$ cat src/rtl/fifo_pkg.sv
`default_nettype none
// ============================================================================
// Module   : fifo_pkg
// Brief    : Shared constants and pointer helper for the parametrised FIFO.
// Revision : 1.0 - initial release
// ============================================================================
package fifo_pkg;

  // Read-mode selectors for the FWFT parameter
  localparam bit FIFO_MODE_REG  = 1'b0;
  localparam bit FIFO_MODE_FWFT = 1'b1;

  // Pointer increment with explicit wrap at depth-1, so any depth works
  function automatic int unsigned ptr_inc(input int unsigned ptr, input int unsigned depth);
    return (ptr >= depth - 32'd1) ? 32'd0 : ptr + 32'd1;
  endfunction

endpackage
`default_nettype wire

$ cat src/rtl/fifo_ram_sdp.sv
`default_nettype none
// ============================================================================
// Module   : fifo_ram_sdp
// Brief    : Simple dual-port storage, synchronous write, asynchronous read.
// Revision : 1.0 - initial release
// ============================================================================
module fifo_ram_sdp #(
  parameter  int BIT_D = 32,
  parameter  int DEPTH = 6,
  localparam int ADR   = $clog2(DEPTH)
) (
  input  logic             clk,
  input  logic             we,
  input  logic [ADR-1:0]   waddr,
  input  logic [BIT_D-1:0] wdata,
  input  logic [ADR-1:0]   raddr,
  output logic [BIT_D-1:0] rdata
);

  // Contents are deliberately not reset
  logic [BIT_D-1:0] mem [DEPTH];

  // Write port: store data on the accepted push
  always_ff @(posedge clk) begin
    if (we) begin
      mem[waddr] <= wdata;
    end
  end

  assign rdata = mem[raddr];

endmodule
`default_nettype wire

$ cat src/rtl/fifo_sync_param.sv
`default_nettype none
// ============================================================================
// Module   : fifo_sync_param
// Brief    : Single-clock FIFO, any depth, programmable almost flags,
//            registered or first-word-fall-through read, sticky errors.
// Revision : 1.0 - initial release
// ============================================================================
module fifo_sync_param
  import fifo_pkg::*;
#(
  parameter  int BIT_D  = 32,
  parameter  int DEPTH  = 6,
  parameter  int AF_LVL = 5,
  parameter  int AE_LVL = 1,
  parameter  bit FWFT   = FIFO_MODE_REG,
  localparam int ADR    = $clog2(DEPTH),
  localparam int CNT    = $clog2(DEPTH + 1)
) (
  input  logic             clk_i,
  input  logic             arstn_i,
  input  logic             wr_i,
  input  logic [BIT_D-1:0] data_i,
  input  logic             rd_i,
  input  logic             clr_err_i,
  output logic [BIT_D-1:0] data_o,
  output logic             rd_valid_o,
  output logic [CNT-1:0]   fifo_cnt_o,
  output logic             wr_full_o,
  output logic             rd_empty_o,
  output logic             almost_full_o,
  output logic             almost_empty_o,
  output logic             overflow_o,
  output logic             underflow_o
);

  localparam logic [CNT-1:0] DEPTH_C = CNT'(DEPTH);
  localparam logic [CNT-1:0] AF_C    = CNT'(AF_LVL);
  localparam logic [CNT-1:0] AE_C    = CNT'(AE_LVL);

  logic [ADR-1:0]   wr_ptr;
  logic [ADR-1:0]   rd_ptr;
  logic [BIT_D-1:0] rd_data;
  logic             push_ok;
  logic             pop_ok;

  // Flags depend on the occupancy count alone
  assign wr_full_o      = (fifo_cnt_o == DEPTH_C);
  assign rd_empty_o     = (fifo_cnt_o == '0);
  assign almost_full_o  = (fifo_cnt_o >= AF_C);
  assign almost_empty_o = (fifo_cnt_o <= AE_C);

  // A full FIFO still takes a push when a pop frees a slot in the same cycle
  assign pop_ok  = rd_i && !rd_empty_o;
  assign push_ok = wr_i && (!wr_full_o || pop_ok);

  fifo_ram_sdp #(
    .BIT_D (BIT_D),
    .DEPTH (DEPTH)
  ) u_ram (
    .clk   (clk_i),
    .we    (push_ok),
    .waddr (wr_ptr),
    .wdata (data_i),
    .raddr (rd_ptr),
    .rdata (rd_data)
  );

  // Pointers and occupancy count
  always_ff @(posedge clk_i or negedge arstn_i) begin
    if (!arstn_i) begin
      wr_ptr     <= '0;
      rd_ptr     <= '0;
      fifo_cnt_o <= '0;
    end else begin
      if (push_ok) begin
        wr_ptr <= ADR'(ptr_inc(32'(wr_ptr), 32'(DEPTH)));
      end
      if (pop_ok) begin
        rd_ptr <= ADR'(ptr_inc(32'(rd_ptr), 32'(DEPTH)));
      end
      case ({push_ok, pop_ok})
        2'b10:   fifo_cnt_o <= fifo_cnt_o + 1'b1;
        2'b01:   fifo_cnt_o <= fifo_cnt_o - 1'b1;
        default: fifo_cnt_o <= fifo_cnt_o;
      endcase
    end
  end

  // Sticky error flags; a fresh error beats a simultaneous clear
  always_ff @(posedge clk_i or negedge arstn_i) begin
    if (!arstn_i) begin
      overflow_o  <= 1'b0;
      underflow_o <= 1'b0;
    end else begin
      if (wr_i && !push_ok) begin
        overflow_o <= 1'b1;
      end else if (clr_err_i) begin
        overflow_o <= 1'b0;
      end
      if (rd_i && !pop_ok) begin
        underflow_o <= 1'b1;
      end else if (clr_err_i) begin
        underflow_o <= 1'b0;
      end
    end
  end

  generate
    if (FWFT == FIFO_MODE_FWFT) begin : g_fwft
      // Head of queue is always visible; valid whenever something is stored
      assign data_o     = rd_data;
      assign rd_valid_o = !rd_empty_o;
    end else begin : g_reg
      // Registered read: capture head on pop, valid pulses for one cycle
      always_ff @(posedge clk_i or negedge arstn_i) begin
        if (!arstn_i) begin
          data_o     <= '0;
          rd_valid_o <= 1'b0;
        end else begin
          rd_valid_o <= pop_ok;
          if (pop_ok) begin
            data_o <= rd_data;
          end
        end
      end
    end
  endgenerate

endmodule
`default_nettype wire
$ cat config.mk
export PLATFORM = ihp-sg13g2
export DESIGN_NAME = fifo_sync_param
export DESIGN_NICKNAME = d
export VERILOG_FILES = /design/src/rtl/fifo_pkg.sv /design/src/rtl/fifo_ram_sdp.sv /design/src/rtl/fifo_sync_param.sv
export SDC_FILE = /design/constraint.sdc
export NUM_CORES = 1
export LEC_CHECK = 0
export ABC_AREA = 1
export BUFFER_PORTS_ARGS = -buffer_cell sg13g2_buf_2
export CAP_MARGIN = 20
export CORE_ASPECT_RATIO = 0.7
export CORE_MARGIN = 20
export CORE_UTILIZATION = 25
export DETAILED_ROUTE_END_ITERATION = 10
export GPL_TIMING_DRIVEN = 0
export PLACE_DENSITY = 0.47
export SLEW_MARGIN = 20
export SYNTH_ARGS = -nofsm -noshare
export SYNTH_HDL_FRONTEND = slang
export SYNTH_SLANG_ARGS = --single-unit
$ cat constraint.sdc
create_clock -name clk_i -period 2 [get_ports clk_i]
set_input_delay 0.2 -clock clk_i [delete_from_list [all_inputs] [get_ports clk_i]]
set_output_delay 0.2 -clock clk_i [all_outputs]
set_load 0.02 [all_outputs]
Word level (Yosys, flattened, before mapping)
Memories as Yosys holds them, arrays and structs flattened. A register that Yosys moved wholly into a read port is not among the register bits.
Cells that the tools add are included.
{ "totals": {"ramBits": 192, "n_memories": 1, "wordCells": 40, "output_inout_bits": 42, "in_bits": 37, "regBits": 12} }
{ "classes": {"mux": 8, "add_sub_neg": 4, "eq_ne": 3, "reduce_logical": 14, "order_cmp": 4} }
{ "memory_table": {"columns": ["memory", "depth", "word_bits", "read_ports", "rd_ports_with_merged_regs", "wr", "line_no", "source"], "rows": [
  ["u_ram.mem", 6, 32, 1, 1, 1, "fifo_ram_sdp.sv:21", "logic [BIT_D-1:0] mem [DEPTH];"]
]} }
{ "ops": {"columns": ["operator", "n"], "rows": [
  ["$add 3x1->3 const B", 3],
  ["$ge 3x3->1 const B", 3],
  ["$mux 3", 2],
  ["$pmux 3 s2", 1],
  ["$reduce_bool 2->1", 3],
  ["$logic_not 1->1", 5],
  ["$mux 1", 5],
  ["$logic_and 1x1->1", 4],
  ["$eq 3x3->1 const B", 1],
  ["$le 3x1->1 const B", 1],
  ["$logic_not 3->1", 1],
  ["$sub 3x1->3 const B", 1],
  ["$eq 2x1->1 const B", 1],
  ["$eq 2x2->1 const B", 1],
  ["$logic_or 1x1->1", 1]
]} }

Depth between registers and ports, before layout
Gate-level depths: netlist of run 1.
{ "depth": {"depth_word": 8, "mapped_depth": 10, "mapped_depth_nobuf": 7} }

Modules after synthesis
Synthesis of run 1 repeated with hierarchy kept, for this count alone.
{ "unflattened": {"cells_unflattened": 1188, "area_unflattened_um2": 20952.6} }
{ "modules_own_cells": {"columns": ["mod", "n_inst", "area_per_inst_um2", "seq_area_each_um2", "cells_per_inst"], "rows": [
  ["fifo_ram_sdp", 1, 17556.1, 9405.8, 1052],
  ["fifo_sync_param", 1, 3396.5, 2155.5, 136]
]} }

Least setup slack after synthesis of run 1
OpenSTA, ideal clock, no wires.
{ "synth_path": {"path_kind": "reg2reg", "startpoint": "reg fifo_cnt_o[2]", "endpoint": "mem u_ram.mem[2][23]", "n_path_buf": 3, "t_required_ps": 1874, "t_arrival_ps": 922, "synth_period_minus_slack_ps": 1049, "stages_incl_launch_ff": 10, "setup_time_ps": 126, "slack_ps": 951, "cell_sequence": "dfrbpq_1 -> buf_8 -> nand2_2 -> nor3_2 -> nor2_2 -> nand2_2 -> buf_16 -> buf_8 -> nand2_1 -> o21ai_1"} }
{ "synth_via": {"elab_chain_len": 7, "elab_cells_between_ends": 9, "classes_between": "eq/ne (1); mux (2); reduce/logical (6)"} }
{ "synth_lines": {"columns": ["item", "line_no", "source"], "rows": [
  ["from (decl)", "fifo_sync_param.sv:27", "output logic [CNT-1:0] fifo_cnt_o,"],
  ["from (signal assigned)", "fifo_sync_param.sv:82", "2'b10: fifo_cnt_o <= fifo_cnt_o + 1'b1;"],
  ["from (signal assigned)", "fifo_sync_param.sv:83", "2'b01: fifo_cnt_o <= fifo_cnt_o - 1'b1;"],
  ["from (signal assigned)", "fifo_sync_param.sv:84", "default: fifo_cnt_o <= fifo_cnt_o;"],
  ["$logic_not 3->1", "fifo_sync_param.sv:48", "assign rd_empty_o = (fifo_cnt_o == '0);"],
  ["$logic_not 1->1", "fifo_sync_param.sv:53", "assign pop_ok = rd_i && !rd_empty_o;"],
  ["$logic_and 1x1->1", "fifo_sync_param.sv:53", null],
  ["$logic_or 1x1->1 *", "fifo_sync_param.sv:54", "assign push_ok = wr_i && (!wr_full_o || pop_ok);"],
  ["$logic_and 1x1->1 *", "fifo_sync_param.sv:54", null],
  ["$mux 1 *", "fifo_ram_sdp.sv:25", "if (we) begin"],
  ["$mux 1 (not written as such) *", "fifo_ram_sdp.sv:26", "mem[waddr] <= wdata;"],
  ["to (decl)", "fifo_ram_sdp.sv:21", null]
]} }
Mark *: on every way between the ends. The rest lies on a longest branch, timed or not.

Worst setup path after layout of run 1
{ "layout_path": {"startpoint": "reg fifo_cnt_o[1]", "endpoint": "mem u_ram.mem[4][15]"} }
Same word-level chain as after synthesis.

==> flow_summary.toml, run 1 <==
[die]
start_util_pct = 25.59
io_pins = 79
die_h_um = 283.5
n_tap_cell = 0
dieArea_mm2 = 0.1099
fp.coreArea_mm2 = 0.08276
die_x_um = 387.8
num_rows = 63

[power]
power_frac_seq_pct = 48.7
ir_worst_vdd_uv = 56100
total_power_w = 0.02098
p_leak_nw = 3696
p_comb_share_pct = 29.6
p_sw_share_pct = 29.09
internal-power_w = 0.01487
p_clk_share_pct = 21.7
p_per_area_mw_per_mm2 = 812.7
p_sw_w = 0.006104

[detailed_routing]
drt-initial-drc-count = 357
routed_via_density = 5.484
wl_um = 56280
antenna_left = 0
drtPass1Iterations = 4
wire_per_inst_um = 32.27
drc = 0
dr_total_vias = 9564

[synth]
synth_simple_gate_area_share_pct = 26.07
yosysWarnings = 1
netlist.area_leader.share_pct = 54.60
syn-cell-area_mm2 = 0.02117
synth_comb_area_leader = "simple AND/OR/NAND/NOR gates"
synth-compound-area-share_pct = 10.03
synthMuxAreaShare_pct = 0
synth_xor_area_share_pct = 0.06855
synth_area_leader_cell = "dfrbpq_1"
synthTopCellsByArea = "dfrbpq_1 (55%), nand2_1 (14%), o21ai_1 (5.8%)"
ys_seq_elements = 236
seq_area_frac_synth_pct = 54.60
synth_cell_types = 24
avgSynthCellArea_um2 = 15.80
syn_inst = 1340

[sta]
skew_ns = 0.007317
hold_viol_final = 0
slew_headroom_pct = 86.24
tightest_slew_ns = 0.3451
finalCriticalPeriod_ns = 1.809
fin_crit_sh_pct = 90.45
setup_viol = 0
rsz0062_at_grt = "false"
hold_slack_ns = 0.08565
drv_fanout = 0
drv_slew = 0
clock.fmax_ghz = 0.5528

[cts]
cts-resized-gates = 1
cts_buffers = 39
ctsHtreeMaxLevel = 3
cts_setup_buffers = 0
clk_latency_ns = 0.26
cts_sinks = 236
cts_hold_buf = 0
cts-root-buf = "buf_16"
clockBufferDepth = 3
clk_pin_slew_ns = 0.02
cts_tree = "done"

[hold_path]
min_path_type = "in -> reg"

[grt]
grt_pass1_wl_um = 81120
grtUsageTotal_pct = 6.649
first_global_vias = 10300
antenna_found_initial = 0
grt-ovfl-total = 0
grt_start_max_net_pins = 9

[layout]
final_cell_mix = "nand2_1 (406), dfrbpq_1 (236), tiehi (192)"
fin_nets = 1780
antenna_cells = 0
multi_input_area_mm2 = 0.007659
final_common_cell = "nand2_1"
area_growth_pct = 21.92
seqCellArea_mm2 = 0.01156
drive_gt1_share_pct = 11.81
nFillCells = 5525

[run]
maxCapViolations = 0

[outcome]
status = "finished, final reports clean"

[critical_path]
cp_max_fo = 8
crit_path_max_incr_delay_ns = 0.28
critical_path.cell_chain = "nand2_2, nor3_2, nor2_2, nand2_2, buf_16, buf_1, buf_8, buf_1, nand2_1, o21ai_1"
cp-start-kind = "flop"
path_class = "reg -> reg"
required_ns = 2.12
cp_slowest_cell = "buf_1"
cp.arrival_ns = 1.93
endpoint_kind = "flop"

[placement]
hpwl_um = 45200
gp_congestion = 0.4574
portBuffers = 77
==> sequential cells by signal, indices dropped and copies added (netlist names) <==
name,cells
rd_ptr,3
overflow_o,1
fifo_cnt_o,3
underflow_o,1
rd_valid_o,1
wr_ptr,3
data_o,32
u_ram.mem,192
==> layer usage <==
| layer | GRT usage [%] | wire [µm] |
|---|---|---|
| Metal2 | 15.16 | 28460 |
| Metal3 | 11.72 | 26960 |
| Metal4 | 0 | 860 |
| Metal5 | 0 | 0 |
==> per-stage QoR <==
| stage | setup TNS [ns] | util (%) | area [µm²] | cells | worst slack, ns |
|---|---|---|---|---|---|
| 6_report | 0 | 31.19 | 25820 | 1744 | 0.1910 |
| 3_5_place_dp | -0.008563 | 28.93 | 23940 | 1702 | -0.008563 |
| 2_1_floorplan | 0 | - | 22560 | 1531 | 0.9514 |
| 3_3_place_gp | 0 | 28.10 | 23260 | 1608 | 0.6305 |
| 5_1_grt | 0 | 31.19 | 25820 | 1744 | 0.03852 |
| 4_1_cts | 0 | 31.19 | 25810 | 1744 | 0.09699 |
==> cells by family (layout without fill, tap and decap cells) <==
| kind of cell | after synthesis | in the layout |
|---|---|---|
| DFF | 236 | 236 |
| xor gates and xnor gates | 1 | 1 |
| AOI/OAI and AO/OA | 234 | 234 |
| other | 1 | 192 |
| and+or+nand+nor | 693 | 693 |
| buffers and inverters | 175 | 388 |
==> power by group through the flow <==
| stage | registers [W] | clock network (W) | logic, W |
|---|---|---|---|
| 6_report | 0.0102 | 0.00455 | 0.00621 |
| 5_1_grt | 0.0104 | 0.00474 | 0.00703 |
| 4_1_cts | 0.0102 | 0.00458 | 0.00633 |
| 3_5_place_dp | 0.0103 | 0 | 0.00631 |
| 3_3_place_gp | 0.0102 | 0 | 0.00590 |
| 2_1_floorplan | 0.0102 | 0 | 0.00375 |
==> cell type report <==
type | instances | share of cell area [%]
flip-flops and latches | 236 | 44.79
multi-input cells | 928 | 29.67
clock buffers | 41 | 7.204
plain buffers | 96 | 5.869
tie cells | 192 | 5.398
repair buffers | 171 | 5.363
inverters | 79 | 1.673
clock inverters | 1 | 0.04217
==> final timing paths <==
path	start	to	slack, ns	cells after the start
worst max-delay path	fifo_cnt_o[1]	u_ram.mem[4][15]	0.19	10
worst min-delay path	clr_err_i	overflow_o	0.09	2
worst max register to register	fifo_cnt_o[1]	u_ram.mem[4][15]	0.19	10
worst min register to register	u_ram.mem[0][21]	u_ram.mem[0][21]	0.28	2
max in group asynchronous	arstn_i	data_o[9]	1.11	3
min in group asynchronous	arstn_i	data_o[4]	0.35	2
==> synthesized netlist by cell type <==
cell type  instances
o21ai_1          136
nand2_2            9
a21oi_1           97
buf_8             36
inv_1             78
inv_2              1
buf_2             20
nand3_1          133
nor2_1            38
nand2b_1          64
nand4_1            1
nor3_2             2
buf_16             3
nor2_2             3
tiehi              1
dfrbpq_1         236
nor3_1             2
buf_4             11
a22oi_1            1
nand2_1          406
buf_1             26
xnor2_1            1
nor2b_1           34
and2_1             1
==> worst max-delay path: cells and delay by family, from the launching register on <==
kind            cells  cell delay, ns
simple gates        5            0.58
buf+inv             4            0.75
compound gates      1            0.06
flops               1            0.26
No activity file was read; power rests on OpenSTA's default activity.
==> run 2, diff against run 1 <==
- ABC_AREA: 1 -> not set
- SETUP_SLACK_MARGIN: not set -> 0.4
==> run 2 against run 1 <==
Global-route usage shrank 1.5 points. Clock power shrank 1%. Hold slack gained 0.062 ns. Non-clock buffer count shrank 68. Count of clock-buffer cells in the layout is the same. Cell count shrank 40%. Wire length shrank 28%. Synthesized area shrank 7.7%. First-iteration DRC count shrank 58%. Sequential share of layout area grew 2.5 points. Via count shrank 37%. Largest cell class unchanged. Sequential cell count is the same.
==> flow_summary.toml, run 2 <==
[outcome]
status = "finished, final reports clean"

[grt]
grtUsageTotal_pct = 5.122
first_global_vias = 6807
grt-ovfl-total = 0
grt_start_max_net_pins = 9
grt_pass1_wl_um = 57320
antenna_found_initial = 0

[synth]
ys_dominant_reg_cell = "dfrbpq_1"
synth_cell_types = 23
netlist.area_leader.share_pct = 59.13
yosysWarnings = 1
synth_comb_area_leader = "multiplexers"
synth_common_cells = "mux2_1 (291), dfrbpq_1 (236), buf_1 (46)"
yosysMostFrequentCell = "mux2_1"
synthTopCellsByArea = "dfrbpq_1 (59%), mux2_1 (27%), mux4_1 (6.2%)"
seq_area_frac_synth_pct = 59.13
ys_seq_elements = 236
syn-cell-area_mm2 = 0.01955
synth_simple_gate_area_share_pct = 1.847
synth_xor_area_share_pct = 0
syn_inst = 702
synth_area_leader_cell = "dfrbpq_1"
synthMuxAreaShare_pct = 33.24
avgSynthCellArea_um2 = 27.85
synth-compound-area-share_pct = 0.8533

[sta]
rsz0062_at_grt = "true"
setup_viol = 0
fin_ws_ns = 0.4606
clock.fmax_ghz = 0.6496
tightest_slew_ns = 0.3661
hold_viol_final = 0
fin_crit_sh_pct = 76.97
drv_fanout = 0
drv_slew = 0
slew_headroom_pct = 85.40
tns_ns = 0
skew_ns = 0.006817
finalCriticalPeriod_ns = 1.539

[hold_path]
min_from = "rd_i"
min_path_type = "in -> reg"

[layout]
regMostFlops = "u_ram.mem"
fin_util_pct = 31.75
final_cell_mix = "mux2_1 (291), dfrbpq_1 (235), tiehi (192)"
final_cells = 1054
area_growth_pct = 25.07
largest_reg_flops = 192
final_common_cell = "mux2_1"
fin_nets = 1090
drive_gt1_share_pct = 17.17
antenna_cells = 0
reg_top3 = "u_ram.mem: 192 flops, data_o: 32 flops"

[cts]
ctsHtreeMaxLevel = 3
clk_latency_ns = 0.26
clockBufferDepth = 3
clk_pin_slew_ns = 0.02
cts-root-buf = "buf_16"
cts_buffers = 39
cts_tree = "done"
cts_sinks = 236

[placement]
gp_congestion = 0.4632
dp_cells = 987
hpwl_um = 29710
pre_cts_ws_ns = -0.3467
portBuffers = 44

[power]
p_sw_w = 0.004536
p_per_area_mw_per_mm2 = 856.8
power_frac_seq_pct = 49.4
p_leak_nw = 3478
p_clk_share_pct = 21.4
internal-power_w = 0.01642
ir_worst_vdd_uv = 8169
p_sw_share_pct = 21.65
p_comb_share_pct = 29.2
total_power_w = 0.02095

[detailed_routing]
antenna_left = 0
wire_per_inst_um = 38.40
drt-initial-drc-count = 149
dr_total_vias = 6037
drc = 0
routed_via_density = 5.728
drtPass1Iterations = 4
wl_um = 40480

[run]
maxCapViolations = 0

[critical_path]
cp.arrival_ns = 1.67
cp_slowest_cell = "o21ai_1"
required_ns = 2.13
endpoint_kind = "flop"
reg2reg_from = "fifo_cnt_o[0]"
r2r_slack_ns = 0.46
r2r_end = "u_ram.mem[3][6]"
cp_max_fo = 8
path_class = "reg -> reg"
cp-start-kind = "flop"
crit_start = "fifo_cnt_o[0]"
crit_end = "u_ram.mem[3][6]"
crit_path_max_incr_delay_ns = 0.21
critical_path.cell_chain = "buf_8, buf_16, nand3b_1, o21ai_1, buf_4, buf_16, or3_1, buf_8, buf_8, buf_16, mux2_1"
reg2regPathDepth = 11

[die]
start_util_pct = 25.38
n_tap_cell = 0
fp.coreArea_mm2 = 0.07703
die_h_um = 274.0
io_pins = 79
die_x_um = 374.3
dieArea_mm2 = 0.1025
num_rows = 61
[run 2: worst min path at each step]
stage	slack, ns	cells past startpoint	to
floorplan	0.30	0	data_o[0]
global placement	0.28	2	overflow_o
detailed placement	0.29	2	overflow_o
CTS	0.10	4	overflow_o
global route	0.13	4	overflow_o
finish	0.15	3	underflow_o
[run 2: cell type report]
class / count / area (µm²)
tie: 192 / 1393
clock inverter: 1 / 10.89
sequential: 236 / 11560
timing repair buffer: 119 / 1569
clock buffer: 41 / 1860
inverter: 8 / 45.36
multi-input combinational: 377 / 7034
buffer: 80 / 979.8
fill: 4837 / 52580
[run 2: power groups by stage]
stage | sequential [W] | combinational, W | clock (W)
3_3_place_gp | 0.0104 | 0.00563 | 0
6_report | 0.0104 | 0.00612 | 0.00449
5_1_grt | 0.0105 | 0.00664 | 0.00474
3_5_place_dp | 0.0104 | 0.00585 | 0
4_1_cts | 0.0104 | 0.00608 | 0.00456
2_1_floorplan | 0.0104 | 0.00415 | 0
[run 2: logic make-up (layout without fill, tap and decap cells)]
group                  after synthesis  after routing
AO/OA/AOI/OAI                       18             18
other                                1            192
AND/OR/NAND/NOR                     36             36
flip-flops                         236            236
buffers and inverters               88            249
multiplexers                       323            323
[run 2: timing repair]
item	in CTS	in global routing
pin swaps	6	3
resized for setup	88	24
endpoints found under the setup margin	224	165
setup buffers	18	7
hold buffers	0	0
[run 2: per-layer routing]
| metal | vias to the layer above | part of all wire, % | routed length [µm] | GRT usage [%] |
|---|---|---|---|---|
| Metal5 | - | 0 | 0 | 0 |
| Metal4 | 0 | 0.31 | 124 | 0 |
| Metal3 | 17 | 50 | 20200 | 9.538 |
| Metal2 | 2759 | 50 | 20150 | 11.03 |
| Metal1 | 3261 | - | - | - |
[run 2: per-stage QoR]
| stage | hold WS, ns | area (µm²) |
|---|---|---|
| floorplan | 0.2970 | 20940 |
| global placement | 0.2823 | 21340 |
| detailed placement | 0.2916 | 21700 |
| CTS | 0.1011 | 24140 |
| global route | 0.1338 | 24460 |
| finish | 0.1472 | 24460 |
[run 2: worst max-delay path, delay by kind of cell (launching register included)]
kind | cells | cell delay [ns]
buf+inv | 7 | 0.65
compound gates | 1 | 0.21
simple gates | 2 | 0.21
flops | 1 | 0.19
mux | 1 | 0.16
==> run 3, diff against run 2 <==
- PLACE_DENSITY: 0.47 -> 0.49
- clock period: 2 -> 1.3 ns (I/O delays scaled with it)
==> run 3 against run 2 <==
Design area is 9.1% higher. Wire length is 0.96% higher. Highest routed layer unchanged. Non-clock buffer count is 60 higher. Largest cell class unchanged. First-iteration DRC count is 38% higher. The run now ends with setup timing unresolved. Hold slack worse by 0.084 ns. Largest power group unchanged. Global-route usage hardly changed. Via count is 3.8% higher. Fmax is 4.4% lower.
==> flow_summary.toml, run 3 (synthesis gave the netlist of run 2 again) <==
[critical_path]
crit_path_max_incr_delay_ns = 0.18
cp-start-kind = "flop"
critical_path.cell_chain = "buf_8, buf_16, nand3b_1, buf_1, buf_1, buf_1, buf_1, buf_1, buf_1, buf_1, buf_1, buf_1, buf_1, buf_1, buf_1, buf_1, o21ai_1"
cp_max_fo = 3
crit_path_frequent_cell = "buf_1"
crit_start = "fifo_cnt_o[0]"
path_class = "reg -> reg"
required_ns = 1.42
worst-path-buf-inv = 15
reg2reg_from = "fifo_cnt_o[0]"
path_delay_family = "buffers and inverters"
endpoint_kind = "flop"
cp_slowest_cell = "dfrbpq_2"
cp.arrival_ns = 1.73

[cts]
clk_pin_slew_ns = 0.03
cts_tree = "done"
cts_sinks = 236
cts_hold_buf = 0
clk_latency_ns = 0.26
ctsHtreeMaxLevel = 3
clockBufferDepth = 3
cts-root-buf = "buf_16"
cts_buffers = 39

[layout]
largest_reg_flops = 192
final_cell_mix = "mux2_1 (291), dfrbpq_1 (233), tiehi (192)"
finish.instance_area_mm2 = 0.02667
final_cells = 1114
seqCellArea_mm2 = 0.01157
multi_input_area_mm2 = 0.007047
reg_top3 = "u_ram.mem: 192 flops, data_o: 32 flops"
area_growth_pct = 36.40
drive_gt1_share_pct = 20.83
antenna_cells = 0
nFillCells = 4641
fin_nets = 1150
final_common_cell = "mux2_1"
regMostFlops = "u_ram.mem"

[sta]
hold_viol_final = 0
tightest_slew_ns = 0.3088
clock.fmax_ghz = 0.6212
rsz0062_at_grt = "true"
tns_ns = -46.62
finalCriticalPeriod_ns = 1.610
fin_ws_ns = -0.3097
fin_crit_sh_pct = 123.8
setup_viol = 196
drv_fanout = 0
slew_headroom_pct = 87.69
drv_slew = 0
skew_ns = 0.005519

[power]
internal-power_w = 0.02731
total_power_w = 0.03474
p_comb_share_pct = 34.3
power_frac_seq_pct = 45.9
p_sw_w = 0.007424
p_sw_share_pct = 21.37
p_leak_nw = 3415
ir_worst_vdd_uv = 11540
p_clk_share_pct = 19.8
p_per_area_mw_per_mm2 = 1302

[detailed_routing]
drt-initial-drc-count = 205
wire_per_inst_um = 36.68
wl_metal2_um = 20370
metal3_length_um = 20450
wl_um = 40870
antenna_left = 0
drc = 0
routed_via_density = 5.623
drtPass1Iterations = 4
wl_metal4_um = 46
dr_total_vias = 6264

[die]
start_util_pct = 25.38
die_h_um = 274.0
die_x_um = 374.3
fp.coreArea_mm2 = 0.07703
io_pins = 79
n_tap_cell = 0
num_rows = 61
dieArea_mm2 = 0.1025

[grt]
first_global_vias = 7056
grt_start_max_net_pins = 9
grt-ovfl-total = 0
antenna_found_initial = 0
grt_pass1_wl_um = 58180
grtUsageTotal_pct = 5.140

[placement]
gp_congestion = 0.4615
portBuffers = 44
pre_cts_ws_ns = -1.013
dp_cells = 987
hpwl_um = 29490
placed_area_mm2 = 0.02181

[outcome]
failed_checks = "setup timing"
status = "finished with violations"

[run]
maxCapViolations = 0

[hold_path]
min_from = "rd_i"
min_path_type = "in -> reg"
-- run 3: metrics by stage --
step	hold slack [ns]	util, %
floorplan	0.2270	-
global placement	0.2784	27.84
detailed placement	0.2966	28.31
CTS	0.02378	33.75
global route	0.04590	34.62
finish	0.06353	34.62
-- run 3: worst reg2reg max path, stage by stage, from the launching register on --
cell and delay (ns):
dfrbpq_2 0.18, buf_8 0.08, buf_16 0.07, nand3b_1 0.16, buf_1 0.11, buf_1 0.07, buf_1 0.07, buf_1 0.06
buf_1 0.07, buf_1 0.08, buf_1 0.07, buf_1 0.06, buf_1 0.06, buf_1 0.07, buf_1 0.07, buf_1 0.06
buf_1 0.06, o21ai_1 0.08
-- run 3: final timing paths --
| kind | cells after the start | end | slack (ns) |
|---|---|---|---|
| max reg2reg | 17 | overflow_o | -0.31 |
| max in group asynchronous | 5 | rd_ptr[0] | 0.50 |
| min in group asynchronous | 2 | data_o[29] | 0.20 |
| min | 3 | underflow_o | 0.06 |
| min reg2reg | 2 | overflow_o | 0.31 |
| max | 17 | overflow_o | -0.31 |
-- run 3: power by group through the flow --
stage	combinational (W)	clock, W	sequential [W]
3_3_place_gp	0.00873	0	0.0160
5_1_grt	0.0128	0.00724	0.0162
4_1_cts	0.0114	0.00697	0.0160
6_report	0.0119	0.00689	0.0159
3_5_place_dp	0.00908	0	0.0160
2_1_floorplan	0.00647	0	0.0159
-- run 3: routing by layer --
layer / GRT usage, % / up-vias / share of wire [%]
Metal3: 9.660 / 14 / 50
Metal4: 0 / 0 / 0.11
Metal2: 10.96 / 2858 / 50
Metal1: - / 3392 / -
Metal5: 0 / - / 0
-- run 3: what timing repair did --
item                       CTS  global route
hold endpoints to repair     0             0
pin swaps                    9             7
resized for setup          232            34
setup endpoints to repair  267           237
setup buffers               50            35
-- run 3: layout make-up --
cell class | instances | share of cell area, %
sequential | 236 | 43.37
multi-input combinational | 377 | 26.42
clock buffer | 41 | 6.973
inverter | 8 | 0.1905
clock inverter | 1 | 0.04082
timing repair buffer | 179 | 12.48
buffer | 80 | 5.299
tie | 192 | 5.224
